==> src/rtl/softplus_rr_sched_pkg.sv <==
// Shared constants and helpers for the round-robin softplus scheduler.
// Operands and results are Q8.8 signed fixed point (8 integer bits, 8 fraction bits).
package softplus_rr_sched_pkg;

    localparam int unsigned DefNReq    = 4;
    localparam int unsigned DefDataW   = 16;
    localparam int unsigned DefPipeLat = 4;

    // Index that follows idx in a ring of n entries.
    function automatic int unsigned rr_wrap_inc(input int unsigned idx, input int unsigned n);
        return (idx + 1 >= n) ? 0 : idx + 1;
    endfunction

endpackage

==> src/rtl/softplus_rr_sched_arbiter.sv <==
// Combinational round-robin arbiter. The search starts at ptr and wraps around.
// The pointer register lives in the parent; this block only reports the winner
// and the pointer value to load if the grant is taken.
module softplus_rr_sched_arbiter
    import softplus_rr_sched_pkg::*;
#(
    parameter int unsigned N    = DefNReq,
    parameter int unsigned IdxW = (N > 1) ? $clog2(N) : 1
) (
    input  logic [N-1:0]    req,
    input  logic            en,
    input  logic [IdxW-1:0] ptr,
    output logic [N-1:0]    gnt,
    output logic [IdxW-1:0] gnt_idx,
    output logic            gnt_valid,
    output logic [IdxW-1:0] next_ptr
);

    logic [IdxW-1:0] cand;

    // First requester at or after ptr wins; nothing is granted while disabled.
    always_comb begin
        cand      = '0;
        gnt_idx   = '0;
        gnt_valid = 1'b0;
        for (int unsigned k = 0; k < N; k++) begin
            cand = IdxW'((32'(ptr) + k) % N);
            if (en && !gnt_valid && req[cand]) begin
                gnt_valid = 1'b1;
                gnt_idx   = cand;
            end
        end
        gnt      = gnt_valid ? (N'(1) << gnt_idx) : '0;
        next_ptr = IdxW'(rr_wrap_inc(32'(gnt_idx), N));
    end

endmodule

==> src/rtl/softplus_rr_sched.sv <==
// Shares one pipelined softplus datapath between N_REQ requesters.
// One operand is admitted per cycle by round-robin; a tag shift register that
// runs alongside the external pipe routes each result back with a one-hot strobe.
module softplus_rr_sched
    import softplus_rr_sched_pkg::*;
#(
    parameter int unsigned N_REQ    = DefNReq,
    parameter int unsigned DATA_W   = DefDataW,
    parameter int unsigned PIPE_LAT = DefPipeLat
) (
    input  logic                      clk,
    input  logic                      reset,
    input  logic                      en,
    input  logic                      drain,
    input  logic [N_REQ-1:0]          req_valid,
    input  logic [N_REQ*DATA_W-1:0]   req_data,
    output logic [N_REQ-1:0]          req_ready,
    output logic [DATA_W-1:0]         sp_in,
    input  logic [DATA_W-1:0]         sp_out,
    output logic [N_REQ-1:0]          res_valid,
    output logic [DATA_W-1:0]         res_data,
    output logic                      busy
);

    localparam int unsigned IdxW = (N_REQ > 1) ? $clog2(N_REQ) : 1;

    logic [IdxW-1:0]   ptr_q, ptr_d;
    logic [N_REQ-1:0]  gnt;
    logic [IdxW-1:0]   gnt_idx;
    logic [IdxW-1:0]   gnt_next_ptr;
    logic              gnt_valid;
    logic              grant_en;

    logic [DATA_W-1:0] sp_in_q, sp_in_d;
    logic [PIPE_LAT:0] vld_sr_q, vld_sr_d;
    logic [IdxW-1:0]   id_sr_q [PIPE_LAT+1];
    logic [IdxW-1:0]   id_sr_d [PIPE_LAT+1];
    logic [N_REQ-1:0]  res_valid_q, res_valid_d;
    logic [DATA_W-1:0] res_data_q, res_data_d;
    logic              busy_q, busy_d;

    assign grant_en = en & ~drain;

    softplus_rr_sched_arbiter #(
        .N    (N_REQ),
        .IdxW (IdxW)
    ) u_arbiter (
        .req       (req_valid),
        .en        (grant_en),
        .ptr       (ptr_q),
        .gnt       (gnt),
        .gnt_idx   (gnt_idx),
        .gnt_valid (gnt_valid),
        .next_ptr  (gnt_next_ptr)
    );

    // Issue, tag tracking and result routing for the next cycle.
    always_comb begin
        // The grant is only ever given to a valid requester, so a grant is a transfer.
        ptr_d   = gnt_valid ? gnt_next_ptr : ptr_q;
        sp_in_d = gnt_valid ? req_data[32'(gnt_idx)*DATA_W +: DATA_W] : '0;

        // Stage 0 is loaded with sp_in; stage PIPE_LAT lines up with sp_out.
        vld_sr_d   = {vld_sr_q[PIPE_LAT-1:0], gnt_valid};
        id_sr_d[0] = gnt_idx;
        for (int unsigned s = 1; s <= PIPE_LAT; s++) begin
            id_sr_d[s] = id_sr_q[s-1];
        end

        res_valid_d = vld_sr_q[PIPE_LAT] ? (N_REQ'(1) << id_sr_q[PIPE_LAT]) : '0;
        res_data_d  = sp_out;
        busy_d      = |vld_sr_d;
    end

    // State registers; reset drops any in-flight samples.
    always_ff @(posedge clk or negedge reset) begin
        if (!reset) begin
            ptr_q       <= '0;
            sp_in_q     <= '0;
            vld_sr_q    <= '0;
            for (int unsigned s = 0; s <= PIPE_LAT; s++) begin
                id_sr_q[s] <= '0;
            end
            res_valid_q <= '0;
            res_data_q  <= '0;
            busy_q      <= 1'b0;
        end else begin
            ptr_q       <= ptr_d;
            sp_in_q     <= sp_in_d;
            vld_sr_q    <= vld_sr_d;
            for (int unsigned s = 0; s <= PIPE_LAT; s++) begin
                id_sr_q[s] <= id_sr_d[s];
            end
            res_valid_q <= res_valid_d;
            res_data_q  <= res_data_d;
            busy_q      <= busy_d;
        end
    end

    assign req_ready = gnt;
    assign sp_in     = sp_in_q;
    assign res_valid = res_valid_q;
    assign res_data  = res_data_q;
    assign busy      = busy_q;

endmodule

==> config.mk <==
export PLATFORM = ihp-sg13g2
export DESIGN_NAME = softplus_rr_sched
export DESIGN_NICKNAME = d
export VERILOG_FILES = /design/src/rtl/softplus_rr_sched_pkg.sv /design/src/rtl/softplus_rr_sched_arbiter.sv /design/src/rtl/softplus_rr_sched.sv
export SDC_FILE = /design/constraint.sdc
export NUM_CORES = 1
export LEC_CHECK = 0
export BUFFER_PORTS_ARGS = -buffer_cell sg13g2_buf_4
export CORE_MARGIN = 17
export CORE_UTILIZATION = 47
export DETAILED_ROUTE_END_ITERATION = 16
export PLACE_DENSITY = 0.84
export SYNTH_ARGS = -nofsm -noshare
export SYNTH_HDL_FRONTEND = slang
export SYNTH_SLANG_ARGS = --single-unit
==> constraint.sdc <==
create_clock -name clk -period 1.6 [get_ports clk]
set_clock_uncertainty 0.05 [all_clocks]
set_input_delay 0.24 -clock clk [delete_from_list [all_inputs] [get_ports clk]]
set_output_delay 0.24 -clock clk [all_outputs]
set_load 0.005 [all_outputs]
# --- Word level (Yosys, flattened, before mapping) ---
# Index checks and enable logic that the tools add are counted.
totals:
  mem_bits_rw: 0
  wordCells: 56
  register_bits: 54
  out_inout_bits: 41
  latch_bits: 0
  input_bits: 88
  mem_count: 0
  romBits: 0
classes:
  n_bitwise: 2
  multipliers: 0
  n_lt_le_gt_ge: 5
  muxes: 20
  reduce_logical: 11
  n_eq_ne: 0
  n_addsub: 4
  div: 0
  shift: 3
ops:
  columns: ["op", "n"]
  rows:
  - ["64-bit by 7-bit indexed part select with 16-bit output", 1]
  - ["16-bit 2-to-1 mux", 1]
  - ["2-bit by 3-bit less-than comparator with 1-bit output (second input constant)", 4]
  - ["2-bit 2-to-1 mux", 5]
  - ["1-bit binary-select mux with 2-bit select", 4]
  - ["1-bit 2-to-1 mux", 8]
  - ["4-bit 2-to-1 mux", 2]
  - ["1-bit by 2-bit << shifter with 4-bit output (first input constant)", 2]
  - ["1-bit logical AND", 7]
  - ["5-bit OR reduction", 1]
  - ["2-bit adder (second input constant)", 2]
  - ["2-bit by 1-bit adder with 3-bit output (second input constant)", 1]
  - ["3-bit >= comparator (second input constant)", 1]
  - ["1-bit zero test", 3]
  - ["2-bit by 1-bit adder with 2-bit output (second input constant)", 1]
  - ["1-bit AND", 1]
  - ["1-bit inverter", 1]

# --- Longest topological paths before layout ---
# Gate-level depths: netlist of the first run.
depth:
  ltp_word: 19
  depth_mapped: 10
  depth_no_buf: 7

# --- Hierarchy ---
# Synthesis of the first run repeated with hierarchy kept, for this count alone.
hier_totals:
  hier_cells: 155
  hier_area_um2: 4211.1
modules_own_cells:
  columns: ["mod", "cells_each", "n_inst", "seq_area_each_um2", "area_per_inst_um2"]
  rows:
  - ["softplus_rr_sched", 103, 1, 2645.4, 3659.6]
  - ["softplus_rr_sched_arbiter", 52, 1, 0.0, 551.5]

# --- Worst setup path after synthesis of the first run ---
# No wires, ideal clock.
synth_timing:
  path_kind: "input port to flip-flop"
  startpoint: "in req_valid[2]"
  endpoint: "reg sp_in_q[8], in the netlist sp_in[8]"
  arrival_time_ps: 1158
  stages: 9
  setup_time_ps: 119
  setup_slack_ps: 273
  required_ps: 1431
  path_buffers: 2
  cell_sequence: "nand2b_2 > a21o_1 > a221oi_1 > buf_4 > nor2_2 > inv_4 > buf_8 > mux2_1 > a21o_1"
synth_between:
  elab_chain_cells: 18
  word_cells_on_any_way: 28
  classes_between: "1 x shift; 17 x mux; 10 x reduce/logical"
synth_rtl:
  columns: ["item", "line_no", "text"]
  rows:
  - ["from (decl)", "softplus_rr_sched.sv:15", "input logic [N_REQ-1:0] req_valid,"]
  - ["1-bit binary-select mux with 2-bit select", "softplus_rr_sched_arbiter.sv:28", "if (en && !gnt_valid && req[cand]) begin"]
  - ["1-bit 2-to-1 mux (implied by the code)", "softplus_rr_sched_arbiter.sv:28", null]
  - ["1-bit logical AND", "softplus_rr_sched_arbiter.sv:28", null]
  - ["1-bit 2-to-1 mux", "softplus_rr_sched_arbiter.sv:28", null]
  - ["1-bit zero test", "softplus_rr_sched_arbiter.sv:28", null]
  - ["1-bit logical AND (2 in series)", "softplus_rr_sched_arbiter.sv:28", null]
  - ["1-bit 2-to-1 mux", "softplus_rr_sched_arbiter.sv:28", null]
  - ["1-bit zero test", "softplus_rr_sched_arbiter.sv:28", null]
  - ["1-bit logical AND (2 in series)", "softplus_rr_sched_arbiter.sv:28", null]
  - ["1-bit 2-to-1 mux", "softplus_rr_sched_arbiter.sv:28", null]
  - ["1-bit zero test", "softplus_rr_sched_arbiter.sv:28", null]
  - ["1-bit logical AND (2 in series)", "softplus_rr_sched_arbiter.sv:28", null]
  - ["2-bit 2-to-1 mux", "softplus_rr_sched_arbiter.sv:28", null]
  - ["64-bit by 7-bit indexed part select with 16-bit output", "softplus_rr_sched.sv:61", "sp_in_d = gnt_valid ? req_data[32'(gnt_idx)*DATA_W +: DATA_W] : '0;"]
  - ["16-bit 2-to-1 mux (*)", "softplus_rr_sched.sv:61", null]
  - ["via sp_in_d[8]", "softplus_rr_sched.sv:34", "logic [DATA_W-1:0] sp_in_q, sp_in_d;"]
  - ["to (signal assigned)", "softplus_rr_sched.sv:89", "sp_in_q <= sp_in_d;"]
  - ["to (decl)", "softplus_rr_sched.sv:34", null]
# The timed path passes the listed nets; every way through them passes the cells marked *. The select of a mux whose other input is x is not followed.
# A chain may end at the register's enable or synchronous reset.

# --- Worst setup path in the final report of the first run ---
layout_timing:
  startpoint: "reg ptr_q[1]"
  endpoint: "out req_ready[0]"
layout_between:
  elab_chain_cells: 18
  word_cells_on_any_way: 31
  classes_between: "3 x add/sub; 1 x shift; 17 x mux; 10 x reduce/logical"
layout_rtl:
  columns: ["item", "line_no", "text"]
  rows:
  - ["from (decl)", "softplus_rr_sched.sv:27", "logic [IdxW-1:0] ptr_q, ptr_d;"]
  - ["from (signal assigned)", "softplus_rr_sched.sv:88", "ptr_q <= ptr_d;"]
  - ["1-bit binary-select mux with 2-bit select", "softplus_rr_sched_arbiter.sv:28", null]
  - ["1-bit 2-to-1 mux (implied by the code)", "softplus_rr_sched_arbiter.sv:28", null]
  - ["1-bit logical AND", "softplus_rr_sched_arbiter.sv:28", null]
  - ["1-bit 2-to-1 mux", "softplus_rr_sched_arbiter.sv:28", null]
  - ["1-bit zero test", "softplus_rr_sched_arbiter.sv:28", null]
  - ["1-bit logical AND (2 in series)", "softplus_rr_sched_arbiter.sv:28", null]
  - ["1-bit 2-to-1 mux", "softplus_rr_sched_arbiter.sv:28", null]
  - ["1-bit zero test", "softplus_rr_sched_arbiter.sv:28", null]
  - ["1-bit logical AND (2 in series)", "softplus_rr_sched_arbiter.sv:28", null]
  - ["1-bit 2-to-1 mux", "softplus_rr_sched_arbiter.sv:28", null]
  - ["1-bit zero test", "softplus_rr_sched_arbiter.sv:28", null]
  - ["1-bit logical AND (2 in series)", "softplus_rr_sched_arbiter.sv:28", null]
  - ["2-bit 2-to-1 mux", "softplus_rr_sched_arbiter.sv:28", null]
  - ["1-bit by 2-bit << shifter with 4-bit output", "softplus_rr_sched_arbiter.sv:33", "gnt = gnt_valid ? (N'(1) << gnt_idx) : '0;"]
  - ["4-bit 2-to-1 mux (*)", "softplus_rr_sched_arbiter.sv:33", null]
  - ["to (decl)", "softplus_rr_sched.sv:17", "output logic [N_REQ-1:0] req_ready,"]
# Every way passes the cells marked *; elsewhere a longest branch is shown, timed or not. The select of a mux whose other input is x is not followed.

==> qor.csv, run 1 <==
stage,metric,value,unit
timing,Worst slew margin,82.79,%
setup_path,"critical path, cell by cell",buf_2 > inv_4 > a21o_1 > a221oi_1 > nor2_2 > inv_4 > buf_16 > nor3_2 > buf_4,
placed_design,weighted congestion reported at the end of routability-driven placement,0.5932,
setup_path,data required time at the worst endpoint,1310,ps
setup_path,slowest cell delay on critical path,240,ps
synth,Synth cell types,31,
detailed_routing,via density per instance,5.715,
synth,area share of the leading cell type in the synthesized netlist,59.68,%
cells_and_area,number of filler cells placed in the layout,386,
placed_design,count of port buffers added during placement,128,
timing,unrepaired setup endpoints after global routing,true,
synth,list of most frequent post-synthesis cells,"54 x sg13g2_dfrbpq_1, 22 x sg13g2_a21o_1, 22 x sg13g2_o21ai_1",
synth,"top cells by area, synth","sg13g2_dfrbpq_1 60%, sg13g2_mux2_1 7.4%, sg13g2_a21o_1 6.3%",
floorplan,Die Footprint,0.01719,mm2
global_route,vias in the first global route,2239,
setup_path,slowest stage cell on the critical path,sg13g2_dfrbpq_2,
synth,cell count after synthesis,216,
cts,CTS Root Buffer Type,sg13g2_buf_4,
setup_path,Worst Setup Start Kind,register,
cells_and_area,Ant. Diodes,0,
cells_and_area,net count reported at finish,464,
synth,Post-Synthesis Mean Instance Area,20.52,um2
global_route,antenna violations before repair,0,
setup_path,arrival time reported for the critical path endpoint,1280,ps
placed_design,setup slack at placement,25.52,ps
synth,post-synthesis sequential area ratio,59.68,%
placed_design,Detail Placement HPWL,8764,um
cells_and_area,area overhead of the layout relative to synthesis,49.04,%
pwr,worst-case vdd ir drop,3.472,mV
cts,maximum clock path buffer count,2,
flow_run,total of max-cap violations,0,
detailed_routing,DRC violation count after routing,0,
setup_path,Critical Path Most Common Cell,sg13g2_inv_4,
timing,max-fanout violation count,0,
timing,setup violators final,0,
floorplan,number of tap instances,0,
global_route,largest net degree at the start of global routing,9,
detailed_routing,detailed-route via count,2149,
floorplan,vertical die dimension,131.1,um
cts,deepest level of the CTS H-tree,3,
detailed_routing,routed wire length,10670,um
floorplan,IO Count,129,
outcome,outcome,"finished, final reports clean",
floorplan,Starting Density,48.62,%
synth,"Cell Area, Synth",0.004433,mm2
setup_path,cell family with most CP delay,buffers and inverters,
detailed_routing,wire length per cell after detailed routing,28.39,um
global_route,global-route wire length before repair,15980,um
timing,count of final max-slew check failures,0,
min_path,Min-Delay Path Class,input pin to register,
cts,clock-pin transition on the worst setup and hold timing paths,50,ps
synth,yosys synthesis warning count,1,
timing,final worst slack,28.37,ps
cells_and_area,fraction of final layout cells sized beyond drive strength 1,43.09,%
synth,biggest area consumer among synthesized cells,sg13g2_dfrbpq_1,
cts,CTS tree,built,
synth,Main synth FF type,sg13g2_dfrbpq_1,
timing,transition time at the pin with the least slew margin,431.6,ps
pwr,power per unit of standard cell area,535.9,mW/mm2
setup_path,type of the setup path with the least slack,register to output pin,
global_route,total global routing track utilization,8.420,%
detailed_routing,antenna-violating nets left,0,
pwr,Static Leakage,221.4,nW
timing,post-route minimum period,1572,ps
setup_path,buffers and inverters on the worst path,5,
timing,number of hold violations in the final report,0,
timing,Worst Hold Margin,47.46,ps
cts,source-to-sink clock delay at the later pin of the worst-skew pair,220,ps
timing,maximum operating frequency,636.3,MHz
synth,"Net Count, Synth",304,
setup_path,Max Fanout on Critical Path,8,
cts,Num CTS Buffers,9,
detailed_routing,DR pass1 iterations,4,
timing,final critical-path share of the clock period,98.23,%
cts,clk sinks,54,
synth,most frequently used cell type in the post-synthesis netlist,sg13g2_dfrbpq_1,
global_route,GRT Residual Overflow,0,
setup_path,endpoint type of the worst setup path,output pin,
cts,Hold Buf Count CTS,0,
detailed_routing,number of DRC markers after the initial detailed-route iteration,110,
floorplan,floorplan die width,131.1,um
floorplan,number of standard-cell rows in the floorplan,25,
synth,post-synthesis register bit count,54,
floorplan,Std-Cell Core Area,0.009117,mm2
-- where the power goes --
part	switching [mW]	internal, mW	total [mW]
logic	0.357	0.505	0.862
clock network	0.258	0.211	0.469
registers	0.0673	2.14	2.21
total	0.682	2.86	3.54
-- cells in the final DEF, fill, tap and decap left out, types with 2 or more instances in the layout --
cell and n:
sg13g2_nand2_1 3, sg13g2_buf_4 137, sg13g2_nand2b_1 4, sg13g2_a21oi_1 20, sg13g2_a221oi_1 2, sg13g2_buf_2 9, sg13g2_a21o_1 21, sg13g2_dfrbpq_2 2
sg13g2_mux2_1 18, sg13g2_nor4_1 2, sg13g2_or2_1 3, sg13g2_nor3_1 2, sg13g2_nand3_1 19, sg13g2_nor2_2 4, sg13g2_nor2_1 4, sg13g2_o21ai_1 22
sg13g2_dfrbpq_1 52, sg13g2_and3_1 2, sg13g2_inv_4 2, sg13g2_buf_8 2, sg13g2_and2_1 2, sg13g2_buf_1 24, sg13g2_inv_1 8
-- cells by family (layout without fill, tap and decap cells) --
family                    count (synthesis)  after routing  synth area share, %
muxes                                    18             18                7.368
xor gates and xnor gates                  1              1               0.3275
buffers and inverters                    24            184                5.772
and+or+nand+nor                          52             52                11.05
DFF                                      54             54                59.68
AOI/OAI and AO/OA                        67             67                15.80
-- flip-flops by register name, indices dropped and copies added, names as in the netlist --
| signal | flops |
|---|---|
| vld_sr_q | 5 |
| res_data | 16 |
| id_sr_q | 2 |
| busy | 1 |
| id_sr_d | 8 |
| res_valid | 4 |
| ptr_q | 2 |
| sp_in | 16 |
-- cell type report --
cell class | count | area [um2] | share of cell area (%)
sequential | 54 | 2649 | 40.10
clock inverter | 2 | 10.89 | 0.1648
timing repair buffer | 164 | 2206 | 33.40
multi-input combinational | 138 | 1548 | 23.43
inverter | 9 | 61.69 | 0.9338
clock buffer | 9 | 130.6 | 1.977
-- worst register-to-register path, stage by stage (launching register included) --
cell,delay (ps)
sg13g2_dfrbpq_2,240
sg13g2_buf_2,110
sg13g2_inv_4,30
sg13g2_a21o_1,110
sg13g2_a221oi_1,220
sg13g2_nor2_2,100
sg13g2_inv_4,50
sg13g2_buf_8,80
sg13g2_buf_2,150
sg13g2_mux2_1,190
sg13g2_a21o_1,120
-- through the flow --
| stage | total power [mW] | setup TNS, ps | instance area (um2) | instances | utilization, % |
|---|---|---|---|---|---|
| floorplan | 2.598 | 0 | 4433 | 216 | - |
| global placement | 3.000 | 0 | 6334 | 358 | 69.47 |
| detailed placement | 3.024 | 0 | 6334 | 358 | 69.47 |
| CTS | 3.502 | 0 | 6505 | 371 | 71.34 |
| global route | 3.692 | -704.5 | 6606 | 376 | 72.46 |
| finish | 3.540 | 0 | 6606 | 376 | 72.46 |
-- path summary, 6_finish.rpt --
check	startpoint	endpoint	slack, ps	cells after the start
max	ptr_q[1]	req_ready[0]	30	9
min	sp_out[11]	res_data[11]	50	1
max reg2reg	ptr_q[1]	sp_in[12]	30	10
min reg2reg	id_sr_d[7]	id_sr_d[5]	150	0
max in group asynchronous	reset	sp_in[7]	880	3
min in group asynchronous	reset	id_sr_d[0]	170	1
-- what timing repair did --
item                                   CTS  global route
setup endpoints to repair                4            15
resized for setup                        4            10
cloned                                   0             0
setup buffers                            2             6
endpoints found under the hold margin    0             0
pin swaps                                2             5
-- layer usage --
metal	GRT usage (%)	up-vias	wire, um
Metal4	0	2	192
Metal3	13.60	43	4938
Metal1	-	1130	-
Metal2	21.00	974	5532
Metal5	0	-	12
Power figures use the tool's default switching activity.
==> run 2, diff against run 1 <==
CORE_UTILIZATION = 30   (was 47)
PLACE_DENSITY = 0.58   (was 0.84)
==> run 2 against run 1 <==
Maximum frequency up 0.50%; non-clock buffer count up 12; worst hold slack worse by 4.3 ps; critical path type unchanged; utilization down 25 points.
==> qor.csv, run 2 (synthesis gave the netlist of run 1 again) <==
stage,metric,value,unit
outcome,outcome,"finished, final reports clean",
cells_and_area,area overhead of the layout relative to synthesis,52.15,%
detailed_routing,DR pass1 iterations,4,
floorplan,Starting Density,31.27,%
cells_and_area,area of all placed cells without fillers,0.006744,mm2
pwr,Comb pwr share,25.8,%
detailed_routing,via density per instance,5.482,
cells_and_area,Ant. Diodes,0,
setup_path,arrival time reported for the critical path endpoint,1270,ps
cts,maximum clock path buffer count,2,
setup_path,endpoint type of the worst setup path,output pin,
cts,clock-pin transition on the worst setup and hold timing paths,50,ps
setup_path,data required time at the worst endpoint,1310,ps
floorplan,vertical die dimension,155.6,um
detailed_routing,detailed-route via count,2127,
detailed_routing,routed wire length,11140,um
setup_path,type of the setup path with the least slack,register to output pin,
placed_design,count of port buffers added during placement,128,
detailed_routing,DRC violation count after routing,0,
timing,count of final max-slew check failures,0,
cells_and_area,fraction of final layout cells sized beyond drive strength 1,41.75,%
detailed_routing,wire length per cell after detailed routing,28.70,um
global_route,GRT Residual Overflow,0,
cts,CTS Root Buffer Type,sg13g2_buf_4,
detailed_routing,number of DRC markers after the initial detailed-route iteration,101,
global_route,Metal2 Track Usage GR,15.58,%
floorplan,Die Footprint,0.02420,mm2
timing,Worst slew margin,83.80,%
cells_and_area,final design utilization,47.58,%
cts,source-to-sink clock delay at the later pin of the worst-skew pair,230,ps
cts,Num CTS Buffers,9,
detailed_routing,antenna-violating nets left,0,
setup_path,slowest stage cell on the critical path,sg13g2_dfrbpq_2,
global_route,antenna violations before repair,0,
timing,Worst Hold Margin,43.13,ps
timing,max-fanout violation count,0,
placed_design,standard cell area after detailed placement,0.006421,mm2
floorplan,IO Count,129,
timing,final critical-path share of the clock period,97.74,%
timing,number of hold violations in the final report,0,
cells_and_area,"commonest cells after routing, fill and taps aside","137 x sg13g2_buf_4, 52 x sg13g2_dfrbpq_1, 36 x sg13g2_buf_1, 22 x sg13g2_o21ai_1, 21 x sg13g2_a21o_1",
pwr,Int Pwr,2.920,mW
setup_path,Worst Setup Start Kind,register,
global_route,global routing usage on Metal3,10.04,%
pwr,worst-case vdd ir drop,9.318,mV
global_route,largest net degree at the start of global routing,9,
setup_path,slowest cell delay on critical path,210,ps
timing,unrepaired setup endpoints after global routing,true,
cts,deepest level of the CTS H-tree,3,
pwr,part of the power in registers,60.8,%
setup_path,"critical path, cell by cell",buf_8 > nand2b_1 > o21ai_1 > a22oi_1 > a21o_2 > buf_2 > nor2_2 > buf_8,
placed_design,number of cells in the design after placement,363,
floorplan,number of tap instances,0,
pwr,power per unit of standard cell area,536.4,mW/mm2
cts,clk sinks,54,
global_route,global-route wire length before repair,16540,um
timing,maximum operating frequency,639.5,MHz
setup_path,Max Fanout on Critical Path,8,
floorplan,floorplan die width,155.6,um
global_route,Most Crowded Layer GR,Metal2,
timing,setup violators final,0,
setup_path,cell family with most CP delay,compound AO/OA/AOI/OAI gates,
placed_design,Detail Placement HPWL,9167,um
setup_path,Critical Path Most Common Cell,sg13g2_buf_8,
global_route,vias in the first global route,2277,
timing,final worst slack,36.23,ps
floorplan,number of standard-cell rows in the floorplan,31,
cells_and_area,net count reported at finish,476,
flow_run,total of max-cap violations,0,
pwr,Sw Ratio,19.28,%
pwr,total net switching power,697.4,uW
pwr,power share of the clock group,13.4,%
min_path,Min-Delay Path Class,input pin to register,
global_route,Metal4 layer usage reported by global route,0,%
timing,post-route minimum period,1564,ps
cts,CTS tree,built,
placed_design,weighted congestion reported at the end of routability-driven placement,0.5681,
cells_and_area,"most common cell after layout, fill and taps aside",sg13g2_buf_4,
pwr,Static Leakage,522.4,nW
timing,transition time at the pin with the least slew margin,406.2,ps
cells_and_area,non-filler instance count after layout,388,
cts,Hold Buf Count CTS,0,
setup_path,"setup slack, reg-to-reg",100,ps
global_route,total global routing track utilization,6.253,%
setup_path,buffers and inverters on the worst path,3,
floorplan,Std-Cell Core Area,0.01417,mm2
placed_design,setup slack at placement,44.33,ps
==> run 2: final timing paths <==
check / startpoint / end / cells after the start
setup / recovery: ptr_q[1] / req_ready[2] / 8
hold / removal: sp_out[3] / res_data[3] / 1
setup reg to reg: ptr_q[1] / sp_in[12] / 11
hold reg to reg: id_sr_d[3] / id_sr_d[1] / 0
max in group asynchronous: reset / sp_in[14] / 3
min in group asynchronous: reset / res_data[2] / 1
==> run 2: power by group through the flow <==
stage | logic (mW) | clock network [mW] | registers, mW
final | 0.934 | 0.485 | 2.20
after global routing | 1.03 | 0.556 | 2.21
after detailed placement | 0.857 | 0 | 2.22
after CTS | 0.881 | 0.506 | 2.20
after global placement | 0.853 | 0 | 2.22
after floorplan | 0.392 | 0 | 2.21
==> run 2: routing by layer <==
metal   routed length (um)  vias up  share of wire (%)
Metal5                   0        -                  0
Metal4                 159        0                1.4
Metal3                4971       32                 45
Metal2                6005      942                 54
Metal1                   -     1153                  -
==> run 2: area by class of cell <==
cell class	count	area, um2
Clock buffer	9	130.6
Clock inverter	2	10.89
Fill cell	826	7430
Inverter	9	61.69
Multi-Input combinational cell	138	1548
Sequential cell	54	2649
Timing Repair Buffer	176	2344
==> run 2: repair_timing <==
| action | in CTS | in global routing |
|---|---|---|
| setup endpoints to repair | 4 | 6 |
| setup buffers | 2 | 12 |
| resized for setup | 6 | 9 |
| pin swaps | 1 | 8 |
| cloned | 0 | 0 |
==> run 2: worst reg2reg max path: cells and delay by family (launching register included) <==
family          cells  stage delay, ps
buf+inv             6             480
simple gates        1              90
compound gates      3             400
mux                 1             160
flops               1             210
==> run 2: metrics by stage <==
stage / power, mW / TNS, ps
floorplan: 2.598 / 0
global placement: 3.068 / 0
detailed placement: 3.075 / 0
CTS: 3.588 / 0
global route: 3.796 / -216.4
finish: 3.618 / 0
==> run 3, diff against run 2 <==
ABC_CLOCK_PERIOD_IN_PS = 1600   (was not set)
REMOVE_ABC_BUFFERS = 1   (was not set)
==> run 3 against run 2 <==
Worst hold slack got worse by 7.0 ps; combinational power down 5.4%; clock-buffer cell count unchanged; wire length rose by 1.6%; total power fell by 1.2%; sequential power hardly changed; global-route usage is 0.070 points lower; setup slack better by 20 ps; final area is 1.5% lower; sequential share of layout area up 0.61 points; cell count is 1.8% lower; largest power group unchanged.
==> qor.csv, run 3 (synthesis gave the netlist of run 1 again) <==
stage,metric,value,unit
timing,unrepaired setup endpoints after global routing,true,
global_route,largest net degree at the start of global routing,9,
timing,max-fanout violation count,0,
pwr,worst-case vdd ir drop,4.992,mV
floorplan,Die Footprint,0.02420,mm2
detailed_routing,routed wire length,11310,um
global_route,vias in the first global route,2222,
min_path,hold path startpoint,sp_out[10],
detailed_routing,antenna-violating nets left,0,
global_route,antenna violations before repair,0,
pwr,Int Pwr,2.872,mW
floorplan,IO Count,129,
setup_path,Max Fanout on Critical Path,7,
cts,CTS Root Buffer Type,sg13g2_buf_4,
cells_and_area,non-filler instance count after layout,381,
floorplan,number of standard-cell rows in the floorplan,31,
placed_design,standard cell area after detailed placement,0.006341,mm2
pwr,power per unit of standard cell area,538.1,mW/mm2
floorplan,number of tap instances,0,
floorplan,vertical die dimension,155.6,um
pwr,total net switching power,700.8,uW
pwr,part of the power in registers,61.6,%
timing,maximum operating frequency,648.0,MHz
placed_design,Detail Placement HPWL,9481,um
floorplan,Std-Cell Core Area,0.01417,mm2
cts,CTS tree,built,
cells_and_area,"most common cell after layout, fill and taps aside",sg13g2_buf_4,
placed_design,weighted congestion reported at the end of routability-driven placement,0.5303,
timing,setup violators final,0,
floorplan,floorplan die width,155.6,um
placed_design,number of cells in the design after placement,358,
cts,deepest level of the CTS H-tree,3,
timing,number of hold violations in the final report,0,
detailed_routing,wire length per cell after detailed routing,29.69,um
setup_path,R2R Path Start,ptr_q[1],
detailed_routing,wire length on Metal2,5579,um
cells_and_area,Ant. Diodes,0,
setup_path,type of the setup path with the least slack,register to output pin,
detailed_routing,via density per instance,5.564,
cts,clock-pin transition on the worst setup and hold timing paths,50,ps
global_route,total global routing track utilization,6.183,%
min_path,Min-Delay Path Class,input pin to register,
setup_path,endpoint type of the worst setup path,output pin,
global_route,GRT Residual Overflow,0,
setup_path,arrival time reported for the critical path endpoint,1250,ps
setup_path,data required time at the worst endpoint,1310,ps
timing,transition time at the pin with the least slew margin,226.5,ps
cells_and_area,fraction of final layout cells sized beyond drive strength 1,43.04,%
cells_and_area,area overhead of the layout relative to synthesis,49.82,%
placed_design,setup slack at placement,73.98,ps
cells_and_area,net count reported at finish,469,
detailed_routing,number of DRC markers after the initial detailed-route iteration,73,
detailed_routing,DRC violation count after routing,0,
detailed_routing,total Metal4 wirelength after detailed routing,77,um
flow_run,total of max-cap violations,0,
outcome,outcome,"finished, final reports clean",
placed_design,count of port buffers added during placement,128,
timing,Worst slew margin,90.96,%
pwr,Comb pwr share,24.7,%
detailed_routing,DR pass1 iterations,4,
pwr,power share of the clock group,13.7,%
setup_path,Worst Setup Start Kind,register,
cells_and_area,area of all placed cells without fillers,0.006641,mm2
timing,final worst slack,56.70,ps
timing,final-layout setup total negative slack,0,ps
cts,Num CTS Buffers,9,
cts,clk sinks,54,
timing,count of final max-slew check failures,0,
detailed_routing,DR WL Metal3,5652,um
cts,maximum clock path buffer count,2,
pwr,Static Leakage,523.7,nW
cts,Hold Buf Count CTS,0,
pwr,Sw Ratio,19.61,%
timing,final critical-path share of the clock period,96.46,%
floorplan,Starting Density,31.27,%
detailed_routing,detailed-route via count,2120,
setup_path,timing startpoint of the critical path,ptr_q[1],
global_route,global-route wire length before repair,16280,um
cells_and_area,"commonest cells after routing, fill and taps aside","135 x sg13g2_buf_4, 52 x sg13g2_dfrbpq_1, 29 x sg13g2_buf_1, 22 x sg13g2_o21ai_1, 21 x sg13g2_a21o_1",
timing,post-route minimum period,1543,ps
cts,source-to-sink clock delay at the later pin of the worst-skew pair,240,ps
## run 3: changes by cell type in the layout (fill, tap and decap cells not counted), moves of 2 or more
cell | previous run | this run
sg13g2_buf_1 | 36 | 29
sg13g2_buf_2 | 4 | 9
sg13g2_buf_8 | 8 | 5
sg13g2_buf_4 | 137 | 135
sg13g2_inv_2 | 1 | 3
## run 3: layout make-up
class / count / area [um2]
Clock buffer: 9 / 130.6
Clock inverter: 2 / 10.89
Fill cell: 833 / 7533
Inverter: 9 / 59.88
Multi-Input combinational cell: 138 / 1551
Sequential cell: 54 / 2649
Timing Repair Buffer: 169 / 2239
## run 3: timing repair
action / 4_1_cts / 5_1_grt
setup buffers: 3 / 9
pin swaps: 1 / 9
setup endpoints to repair: 4 / 15
resized for setup: 3 / 13
## run 3: stage by stage
step           power [mW]  hold slack, ps  util (%)
3_5_place_dp        3.038           134.2     44.74
4_1_cts             3.545           19.92     45.95
3_3_place_gp        3.029           134.5     44.74
2_1_floorplan       2.531           133.6         -
6_report            3.573           36.14     46.85
5_1_grt             3.744          0.3936     46.85
## run 3: final timing paths
kind	to	slack [ps]	depth (start not counted)
max in group asynchronous	res_data[14]	830	3
worst max register to register	sp_in[15]	90	10
worst max-delay path	req_ready[1]	60	8
min in group asynchronous	sp_in[13]	150	1
worst min register to register	id_sr_d[0]	140	0
worst min-delay path	res_data[10]	40	1
## run 3: layer usage
| layer | GRT usage (%) | part of all wire, % | vias up |
|---|---|---|---|
| Metal5 | 0 | 0 | - |
| Metal4 | 0 | 0.68 | 0 |
| Metal3 | 11.09 | 50 | 23 |
| Metal2 | 13.91 | 49 | 960 |
| Metal1 | - | - | 1137 |
## run 3: power groups by stage
stage	Clock [mW]	Sequential, mW	Combinational (mW)
final	0.489	2.20	0.884
after global routing	0.564	2.21	0.965
after CTS	0.508	2.21	0.830
after detailed placement	0	2.23	0.810
after global placement	0	2.22	0.806
after floorplan	0	2.22	0.312
## run 3: worst max-delay path: stages, from the launching register on
cell and delay, ps:
sg13g2_dfrbpq_2 220, sg13g2_buf_2 90, sg13g2_mux2_1 150, sg13g2_a21o_1 120, sg13g2_a22oi_1 90, sg13g2_a21o_2 170
sg13g2_inv_2 40, sg13g2_nor2_2 60, sg13g2_buf_8 80
